==> src/rtl/game_pkg.sv <==
// game_pkg: shared types and constants for the game sequencer and screen drawers.
//   game_state_t   - sequencer state enum
//   SCR_*          - screen_sel encodings for the top-level background/sprite mux
//   LED_*_LSB      - field offsets inside the 10-bit board LED word
//   screen_of()    - state to screen_sel decode
//   state_onehot() - state to LED one-hot field decode
package game_pkg;

   localparam int unsigned SCR_W   = 2;
   localparam int unsigned LIVES_W = 2;
   localparam int unsigned WINS_W  = 4;
   localparam int unsigned LEDS_W  = 10;

   localparam int unsigned LED_STATE_LSB = 0;
   localparam int unsigned LED_WINS_LSB  = 4;
   localparam int unsigned LED_LIVES_LSB = 8;

   localparam logic [SCR_W-1:0] SCR_TITLE = 2'd0;
   localparam logic [SCR_W-1:0] SCR_LEVEL = 2'd1;
   localparam logic [SCR_W-1:0] SCR_WIN   = 2'd2;
   localparam logic [SCR_W-1:0] SCR_OVER  = 2'd3;

   typedef enum logic [2:0] {
      ST_TITLE   = 3'd0,
      ST_PLAY    = 3'd1,
      ST_WIN     = 3'd2,
      ST_LOSE    = 3'd3,
      ST_RESPAWN = 3'd4
   } game_state_t;

   // RESPAWN keeps the level on screen between lives
   function automatic logic [SCR_W-1:0] screen_of(input game_state_t s);
      case (s)
         ST_TITLE:   return SCR_TITLE;
         ST_PLAY:    return SCR_LEVEL;
         ST_RESPAWN: return SCR_LEVEL;
         ST_WIN:     return SCR_WIN;
         ST_LOSE:    return SCR_OVER;
         default:    return SCR_TITLE;
      endcase
   endfunction

   // RESPAWN shows as PLAY on the LEDs
   function automatic logic [3:0] state_onehot(input game_state_t s);
      case (s)
         ST_TITLE:   return 4'b0001;
         ST_PLAY:    return 4'b0010;
         ST_RESPAWN: return 4'b0010;
         ST_WIN:     return 4'b0100;
         ST_LOSE:    return 4'b1000;
         default:    return 4'b0001;
      endcase
   endfunction

endpackage

==> src/rtl/frame_hold_timer.sv <==
// frame_hold_timer: saturating frame counter with a threshold compare.
//   clk, reset : clock, synchronous active-high reset
//   clear      : zero the count (wins over tick)
//   tick       : one-cycle frame pulse, counted when not clearing
//   limit      : threshold for done
//   done       : count >= limit (decoded from the count register)
module frame_hold_timer #(
   parameter int unsigned CNT_W = 8
) (
   input  logic             clk,
   input  logic             reset,
   input  logic             clear,
   input  logic             tick,
   input  logic [CNT_W-1:0] limit,
   output logic             done
);

   logic [CNT_W-1:0] count;

   // count frames, sticking at all-ones
   always_ff @(posedge clk) begin
      if (reset || clear) begin
         count <= '0;
      end else if (tick && (count != '1)) begin
         count <= count + CNT_W'(1);
      end
   end

   assign done = (count >= limit);

endmodule

==> src/rtl/game_flow_controller.sv <==
// game_flow_controller: top-level game sequencer on the VGA clock domain.
//   vga_clock, reset : sole clock, synchronous active-high reset
//   jump_button      : conditioned button level; rising edge starts/leaves screens
//   frame_tick       : one pulse per frame at start of vertical blank
//   play_win/lose    : level drawer result flags
//   screen_sel       : 0 title, 1 level, 2 win, 3 game over (registered)
//   play_reset       : level drawer reset, high outside PLAY (registered)
//   lives, wins      : remaining lives, saturating win tally (registered)
//   leds             : {lives, wins, state one-hot TITLE/PLAY/WIN/LOSE} (registered)
// Optional feature macro: GAME_FLOW_LIVES_EN adds lives and the RESPAWN state.
module game_flow_controller
   import game_pkg::*;
#(
   parameter int unsigned HOLD_FRAMES    = 120,
   parameter int unsigned RESPAWN_FRAMES = 60,
   parameter int unsigned START_LIVES    = 3
) (
   input  logic               vga_clock,
   input  logic               reset,
   input  logic               jump_button,
   input  logic               frame_tick,
   input  logic               play_win,
   input  logic               play_lose,
   output logic [SCR_W-1:0]   screen_sel,
   output logic               play_reset,
   output logic [LIVES_W-1:0] lives,
   output logic [WINS_W-1:0]  wins,
   output logic [LEDS_W-1:0]  leds
);

   localparam int unsigned MAX_FRAMES = (HOLD_FRAMES > RESPAWN_FRAMES) ? HOLD_FRAMES : RESPAWN_FRAMES;
   localparam int unsigned CNT_W      = $clog2(MAX_FRAMES + 1);

`ifdef GAME_FLOW_LIVES_EN
   localparam logic [LIVES_W-1:0] LIVES_INIT = LIVES_W'(START_LIVES);
`else
   localparam logic [LIVES_W-1:0] LIVES_INIT = '0;
`endif

   // empty marker block: only elaborates for an unsupported START_LIVES
   if ((START_LIVES < 1) || (START_LIVES > 3)) begin : g_start_lives_out_of_range
   end

   game_state_t        state, state_next;
   logic               jump_q;
   logic               jump_rise;
   logic               armed;
   logic               hold_done;
   logic [CNT_W-1:0]   hold_limit;
   logic [LIVES_W-1:0] lives_next;
   logic [WINS_W-1:0]  wins_next;

   assign jump_rise  = jump_button & ~jump_q;
   assign hold_limit = (state == ST_RESPAWN) ? CNT_W'(RESPAWN_FRAMES) : CNT_W'(HOLD_FRAMES);

   // end-screen / respawn timer, restarted on every state change
   frame_hold_timer #(
      .CNT_W (CNT_W)
   ) u_hold (
      .clk   (vga_clock),
      .reset (reset),
      .clear (state_next != state),
      .tick  (frame_tick),
      .limit (hold_limit),
      .done  (hold_done)
   );

   // next state and tallies
   always_comb begin
      state_next = state;
      lives_next = lives;
      wins_next  = wins;
      case (state)
         ST_TITLE: begin
            if (jump_rise) begin
               state_next = ST_PLAY;
               lives_next = LIVES_INIT;
            end
         end
         ST_PLAY: begin
            // flags are ignored on the first PLAY cycle while the drawer leaves reset
            if (armed) begin
               if (play_lose) begin
`ifdef GAME_FLOW_LIVES_EN
                  if (lives > LIVES_W'(1)) begin
                     state_next = ST_RESPAWN;
                     lives_next = lives - LIVES_W'(1);
                  end else begin
                     state_next = ST_LOSE;
                     lives_next = '0;
                  end
`else
                  state_next = ST_LOSE;
`endif
               end else if (play_win) begin
                  state_next = ST_WIN;
                  if (wins != '1) begin
                     wins_next = wins + WINS_W'(1);
                  end
               end
            end
         end
         ST_WIN, ST_LOSE: begin
            if (jump_rise && hold_done) begin
               state_next = ST_TITLE;
            end
         end
         ST_RESPAWN: begin
            if (hold_done) begin
               state_next = ST_PLAY;
            end
         end
         default: state_next = ST_TITLE;
      endcase
`ifndef GAME_FLOW_LIVES_EN
      lives_next = '0;
`endif
   end

   // state register and outputs decoded from the next state so they align with it
   always_ff @(posedge vga_clock) begin
      if (reset) begin
         state      <= ST_TITLE;
         jump_q     <= 1'b1;
         armed      <= 1'b0;
         lives      <= LIVES_INIT;
         wins       <= '0;
         screen_sel <= SCR_TITLE;
         play_reset <= 1'b1;
         leds       <= {LIVES_INIT, WINS_W'(0), state_onehot(ST_TITLE)};
      end else begin
         state      <= state_next;
         jump_q     <= jump_button;
         armed      <= (state == ST_PLAY) && (state_next == ST_PLAY);
         lives      <= lives_next;
         wins       <= wins_next;
         screen_sel <= screen_of(state_next);
         play_reset <= (state_next != ST_PLAY);
         leds[LED_STATE_LSB +: 4]       <= state_onehot(state_next);
         leds[LED_WINS_LSB  +: WINS_W]  <= wins_next;
         leds[LED_LIVES_LSB +: LIVES_W] <= lives_next;
      end
   end

endmodule
==> config.mk <==
export PLATFORM = asap7
export DESIGN_NAME = game_flow_controller
export DESIGN_NICKNAME = d
export VERILOG_FILES = /design/src/rtl/game_pkg.sv /design/src/rtl/frame_hold_timer.sv /design/src/rtl/game_flow_controller.sv
export SDC_FILE = /design/constraint.sdc
export NUM_CORES = 1
export LEC_CHECK = 0
export BUFFER_PORTS_ARGS = -buffer_cell BUFx4_ASAP7_75t_R
export CORE_MARGIN = 2
export CORE_UTILIZATION = 49
export CORNER = BC
export CTS_CLUSTER_SIZE = 12
export DETAILED_ROUTE_END_ITERATION = 8
export MAX_ROUTING_LAYER = M5
export PLACE_DENSITY_LB_ADDON = 0.08
export SYNTH_ARGS = -nofsm -noshare
export SYNTH_HDL_FRONTEND = slang
export SYNTH_SLANG_ARGS = --single-unit
==> constraint.sdc <==
# times in ps, capacitances in fF
create_clock -name vga_clock -period 180 [get_ports vga_clock]
set_clock_uncertainty 15 [all_clocks]
set_input_delay 9 -clock vga_clock [delete_from_list [all_inputs] [get_ports vga_clock]]
set_output_delay 9 -clock vga_clock [all_outputs]
set_load 1 [all_outputs]
==> results of run 1 <==
-- Yosys cell counts, drive strengths merged --
cell type | number | area share
XNOR2 | 1 | 0.0094
INV | 18 | 0.046
AOI22 | 1 | 0.0086
NOR3 | 1 | 0.0094
OR4 | 5 | 0.031
AO21 | 2 | 0.010
AND4 | 5 | 0.030
TIELO | 1 | 0.0026
AOI211 | 1 | 0.010
AND2 | 7 | 0.036
NOR2 | 6 | 0.031
NAND3 | 2 | 0.027
OR5 | 2 | 0.014
OA21 | 4 | 0.024
BUF | 13 | 0.057
OAI21 | 3 | 0.021
AND3 | 8 | 0.042
DFFHQN | 23 | 0.39
AO31 | 1 | 0.014
NAND2 | 7 | 0.036
OR3 | 5 | 0.026
OA211 | 4 | 0.027
OA31 | 2 | 0.026
AOI21 | 4 | 0.027
AO32 | 1 | 0.0069
AO221 | 1 | 0.0086
OR2 | 5 | 0.026
-- routing by layer --
| metal | share of wire | vias to the layer above |
|---|---|---|
| M7 | 0 | - |
| M4 | 0.083 | 19 |
| M2 | 0.36 | 625 |
| M6 | 0 | 0 |
| M5 | 0.038 | 0 |
| M1 | - | 526 |
| M3 | 0.51 | 53 |
-- critical path: stages, from the launching register on --
cell      delay, ps
DFFHQNx2         50
OR4x2            42
BUFx3            18
OR3x1            22
NAND2x1           9
AND3x1           18
-- layout make-up --
| cell class | count | area share |
|---|---|---|
| clock buffers | 4 | 0.0131 |
| inverters | 18 | 0.0360 |
| multi-input cells | 78 | 0.383 |
| flip-flops and latches | 23 | 0.302 |
| well taps | 42 | 0.0549 |
| tie cells | 4 | 0.00785 |
| repair buffers | 49 | 0.203 |
-- state kept, by name, summed over array words and instances (netlist names) --
| signal | count |
|---|---|
| wins | 4 |
| play_reset | 1 |
| state | 3 |
| leds | 4 |
| screen_sel | 2 |
| jump_q | 1 |
| u_hold.count | 7 |
| armed | 1 |
-- cells by family (layout without fill, tap and decap cells) --
group                  count (synthesis)  after routing  synth area share
XOR/XNOR                               1              1           0.00943
flip-flops                            23             23             0.395
buffers and inverters                 31             71             0.103
AND/OR/NAND/NOR                       53             53             0.307
AO/OA/AOI/OAI                         24             24             0.184
other                                  1              4           0.00257
-- worst paths after layout --
path                                        end  slack (ps)  cells after the start             from
worst max register to register  u_hold.count[6]        -0.8                      5  u_hold.count[3]
worst min register to register          wins[0]          40                      2          wins[3]
worst max-delay path            u_hold.count[6]        -0.8                      5  u_hold.count[3]
worst min-delay path                    leds[2]           1                      4        play_lose
-- power groups by stage --
stage	Clock [W]	Combinational, W	Sequential [W]
after floorplan	0	0.0000265	0.000207
after global placement	0	0.0000391	0.000207
after detailed placement	0	0.0000393	0.000207
after CTS	0.0000897	0.0000420	0.000199
after global routing	0.0000945	0.0000442	0.000199
final	0.0000875	0.0000421	0.000199
-- stage by stage --
| step | cell area [sq um] | instances | hold slack, ps | power, W | TNS, ps |
|---|---|---|---|---|---|
| after floorplan | 17.2 | 136 | -0.760 | 0.000234 | -45.4 |
| after global placement | 21.2 | 204 | 11.3 | 0.000246 | -80.8 |
| after detailed placement | 21.2 | 204 | 11.5 | 0.000246 | -96.7 |
| after CTS | 22.2 | 217 | 0.208 | 0.000331 | 0 |
| after global routing | 22.3 | 218 | 0.768 | 0.000338 | -39.1 |
| final | 22.3 | 218 | 1.23 | 0.000329 | -0.797 |
-- timing repair --
action                                  in CTS  in global routing
hold buffers                                 6                  1
endpoints found under the hold margin       15                  1
endpoints found under the setup margin      15                 15
pin swaps                                    1                  3
setup buffers                                3                  0
gates resized for setup                      1                  1
==> summary.txt, run 1 <==
number of remaining DRC errors = 0
Place WS = -12.8 ps
run status = finished with violations
Syn Inst Count = 133
FMAX = 5530 MHz
Die H = 9.89 um
clock sinks = 23
gr busiest metal = M3
register area = 6.72 sq um
Max Root-Sink Buffers = 2
# fillers = 204
P&R area growth vs syn = 31.1%
grt M4 use = 0.0184
CTS Root Cell = BUFx2
slew margin rel. = 0.859
worst slew pin tran = 45.1 ps
Worst-path clk slew = 29 ps
RSZ-0062 raised after global routing = true
#FFs+latches synth = 23
Avg Synthesized Cell Area = 0.128 sq um
Synth Warn # = 1
Setup CP Type = reg -> reg
wire per inst = 1.44 um
initial DRC count = 6
Final Critical Period = 181 ps
vias in the first global route = 1186
final worst-path cycle share = 1.00
Port-buffer cells = 20
crit path capture type = register
type of the worst min-delay path = in -> reg
Sw Pwr = 0.0000779 W
share of layout cells above drive strength 1 = 0.483
multi-input gate area in the final layout = 8.54 sq um
Final Slew Violations = 0
final wirelength = 315 um
number of nets with antenna violations after routing = 0
pin count of the biggest net entering global routing = 13
M3 wire len = 161 um
Clk network pwr share = 0.266
GR M2 Demand/Resource = 0.0799
failing checks = setup timing
final core occ = 0.674
power density cells = 14700 nW/um^2
WP data required = 195 ps
switching part of the total = 0.237
Antenna Cells = 0
die footprint = 97.8 sq um
commonest cells after routing, fill and taps aside = 22 x DFFHQNx1, 21 x BUFx3, 20 x BUFx4
final hold viol count = 0
M4 wire length = 26 um
CP max FO = 4
CP arrival = 195 ps
Max Cap Viol = 0
CTS buffer count = 3
CTS tree = built
Pleak = 15.8 nW
Max IR drop VDD = 10.8 mV
GRT Util Overall = 0.0529
vias = 1223
synthesized cell area = 17.0 sq um
core area = 33.1 sq um
Setup crit start kind = register
post-synthesis sequential area ratio = 0.395
Via-to-Cell Ratio = 5.61
M3 Use GR = 0.0852
Yosys cell types = 31
Initial Util = 0.514
Pre-antenna DRT Iters = 2
Finish-stage setup viols = 1
remaining global-route overflow = 0
top-level I/O count = 25
first-pass GRT wire length = 520 um
H-tree depth = 1
combinational power share = 0.128
wl on M2 = 114 um
final worst slack = -0.797 ps
nets = 183
Horiz. Die Dim = 9.89 um
cell row count = 21
most common cell after layout, fill and taps aside = DFFHQNx1
Reg power frac = 0.606
Pint = 0.000251 W
worst skew pair latency = 36 ps
RD Place Congestion = 0.547
Post-DP HPWL = 248 um
No activity file was read; power rests on OpenSTA's default activity.
==> run 2: changes to the inputs <==
--- a/config.mk
+++ b/config.mk
@@ -5,12 +5,12 @@
 export SDC_FILE = /design/constraint.sdc
 export NUM_CORES = 1
 export LEC_CHECK = 0
-export BUFFER_PORTS_ARGS = -buffer_cell BUFx4_ASAP7_75t_R
 export CORE_MARGIN = 2
-export CORE_UTILIZATION = 49
+export CORE_UTILIZATION = 50
 export CORNER = BC
 export CTS_CLUSTER_SIZE = 12
 export DETAILED_ROUTE_END_ITERATION = 8
+export DONT_BUFFER_PORTS = 1
 export MAX_ROUTING_LAYER = M5
 export PLACE_DENSITY_LB_ADDON = 0.08
 export SYNTH_ARGS = -nofsm -noshare
==> summary.txt, run 2 (same netlist as run 1, synthesis figures left out) <==
run status = finished with violations
failing checks = hold timing, setup timing
combinational power share = 0.109 (-0.019)
Hold Slack = -23.4 ps (-24.6 ps)
Largest regs = u_hold.count (7), leds (4), wins (4)
worst slew pin tran = 45.7 ps (+0.581 ps)
Top reg by flops = u_hold.count
Setup CP Type = reg -> reg
Pleak = 14.2 nW (-10%)
Clk network pwr share = 0.336 (+0.070)
clock sinks = 23 (unchanged)
CTS Root Cell = BUFx2
CP Buf/Inv Count = 1 (unchanged)
wire per inst = 1.51 um (+4.5%)
Final Critical Period = 181 ps (-0.168 ps)
cell row count = 21 (unchanged)
WP data required = 195 ps (about the same)
slowest cell delay on critical path = 48 ps (-2 ps)
Final Slew Violations = 0 (unchanged)
remaining global-route overflow = 0 (unchanged)
pin count of the biggest net entering global routing = 14 (+1)
switching part of the total = 0.225 (-0.0126)
initial DRC count = 16 (+10)
Hold-fix buffers, CTS = 14 (+8)
slew margin rel. = 0.857 (-0.00182)
Reg power frac = 0.555 (-0.051)
vias in the first global route = 1180 (-0.51%)
GRT Util Overall = 0.0521 (-0.000777)
Die H = 9.83 um (-0.61%)
top-level I/O count = 25 (unchanged)
final worst slack = -0.630 ps (+0.168 ps)
worst skew pair latency = 37 ps (about the same)
Pint = 0.000278 W (+11%)
Max Root-Sink Buffers = 2 (unchanged)
CP max FO = 3 (-1)
design area = 20.8 sq um (-6.5%)
first-pass GRT wire length = 517 um (-0.58%)
H-tree depth = 1 (unchanged)
FMAX = 5540 MHz (about the same)
number of nets with antenna violations after routing = 0 (unchanged)
RD Place Congestion = 0.521 (-4.7%)
Pre-antenna DRT Iters = 2 (unchanged)
Horiz. Die Dim = 9.83 um (-0.61%)
slowest cell on the critical path = DFFHQNx2
core area = 32.8 sq um (-0.93%)
Post-DP HPWL = 232 um (-6.7%)
Sw Pwr = 0.0000806 W (+3.4%)
CP cell instances = OR4x2 -> BUFx6f -> OA31x2 -> XNOR2x2 -> AND3x1
setup TNS = -0.630 ps (+0.168 ps)
nets = 167 (-8.7%)
Setup crit start kind = register
final worst-path cycle share = 1.00 (about the same)
Finish-stage setup viols = 1 (unchanged)
vias = 1210 (-1.1%)
RSZ-0062 raised after global routing = true
postcts setup bufs = 0 (-3)
CP delay by family, top = simple AND/OR/NAND/NOR gates
M3 wire len = 147 um (-8.7%)
share of layout cells above drive strength 1 = 0.438 (-0.0455)
type of the worst min-delay path = in -> reg
P&R area growth vs syn = 22.6%
Max Cap Viol = 0 (unchanged)
crit path capture type = register
die footprint = 96.6 sq um (-1.2%)
Port-buffer cells = 0 (-100%)
wl on M2 = 117 um (+2.6%)
Max IR drop VDD = 10.1 mV (-6.0%)
M4 wire length = 29 um (+12%)
final core occ = 0.636 (-0.0378)
Worst-path clk slew = 28 ps (about the same)
Largest register FFs = 7 (unchanged)
CTS tree = built
Via-to-Cell Ratio = 5.99 (+6.8%)
Placed Instance Area = 19.3 sq um (-9.1%)
Initial Util = 0.519 (+0.00480)
Tot Pwr = 0.000359 W (+9.2%)
CTS buffer count = 3 (unchanged)
commonest cells after routing, fill and taps aside = 22 x DFFHQNx1, 17 x INVx1, 17 x BUFx2
DR top layer = M5
power density cells = 17200 nW/um^2 (+17%)
Antenna Cells = 0 (unchanged)
number of remaining DRC errors = 0 (unchanged)
most common cell after layout, fill and taps aside = DFFHQNx1
final hold viol count = 2 (+2)
CP arrival = 196 ps (about the same)
final wirelength = 305 um (-3.2%)
[run 2: cell types whose count changed in the layout (fill, tap and decap cells not counted)]
cell    before  now
BUFx6f       1    4
BUFx3       21   15
BUFx12       0    1
AND4x1       5    4
AND4x2       0    1
BUFx4       20    0
BUFx2       11   17
[run 2: path summary, 6_finish.rpt]
check	startpoint	to	slack [ps]	cells past startpoint
worst max-delay path	u_hold.count[3]	u_hold.count[0]	-0.6	5
worst min-delay path	frame_tick	u_hold.count[1]	-23	3
worst max register to register	u_hold.count[3]	u_hold.count[0]	-0.6	5
worst min register to register	wins[3]	wins[3]	30	1
[run 2: routing by layer]
metal / up-vias / GRT usage
M7: - / -
M6: 0 / -
M5: 0 / 0.0122
M4: 20 / 0.0206
M3: 51 / 0.0765
M2: 645 / 0.0862
M1: 494 / -
[run 2: cell type report]
cell class,count,area (sq um)
inverter,18,0.802
multi-input combinational,78,8.56
fill,168,11.9
sequential,23,6.72
timing repair buffer,33,2.92
clock buffer,4,0.452
tie,4,0.175
tap,42,1.22
[run 2: power by group through the flow]
stage	combinational (W)	sequential [W]	clock [W]
6_report	0.0000391	0.000199	0.000121
5_1_grt	0.0000413	0.000200	0.000127
4_1_cts	0.0000391	0.000199	0.000123
3_5_place_dp	0.0000305	0.000207	0
3_3_place_gp	0.0000300	0.000207	0
2_1_floorplan	0.0000265	0.000207	0
[run 2: timing repair]
action	in CTS	in global routing
endpoints found under the setup margin	1	10
pin swaps	3	2
gates resized for setup	2	2
endpoints found under the hold margin	23	2
[run 2: worst min-delay path: stages]
cell and delay, ps:
OA31x2 14, AOI21x1 7, AND3x1 11
[run 2: metrics by stage]
step | hold slack, ps | instances | setup slack [ps]
3_3_place_gp | -10.3 | 184 | -2.89
3_5_place_dp | -10.1 | 184 | -4.49
2_1_floorplan | -0.760 | 136 | -9.95
4_1_cts | -23.5 | 202 | -1.80
5_1_grt | -24.3 | 202 | -3.59
6_report | -23.4 | 202 | -0.630
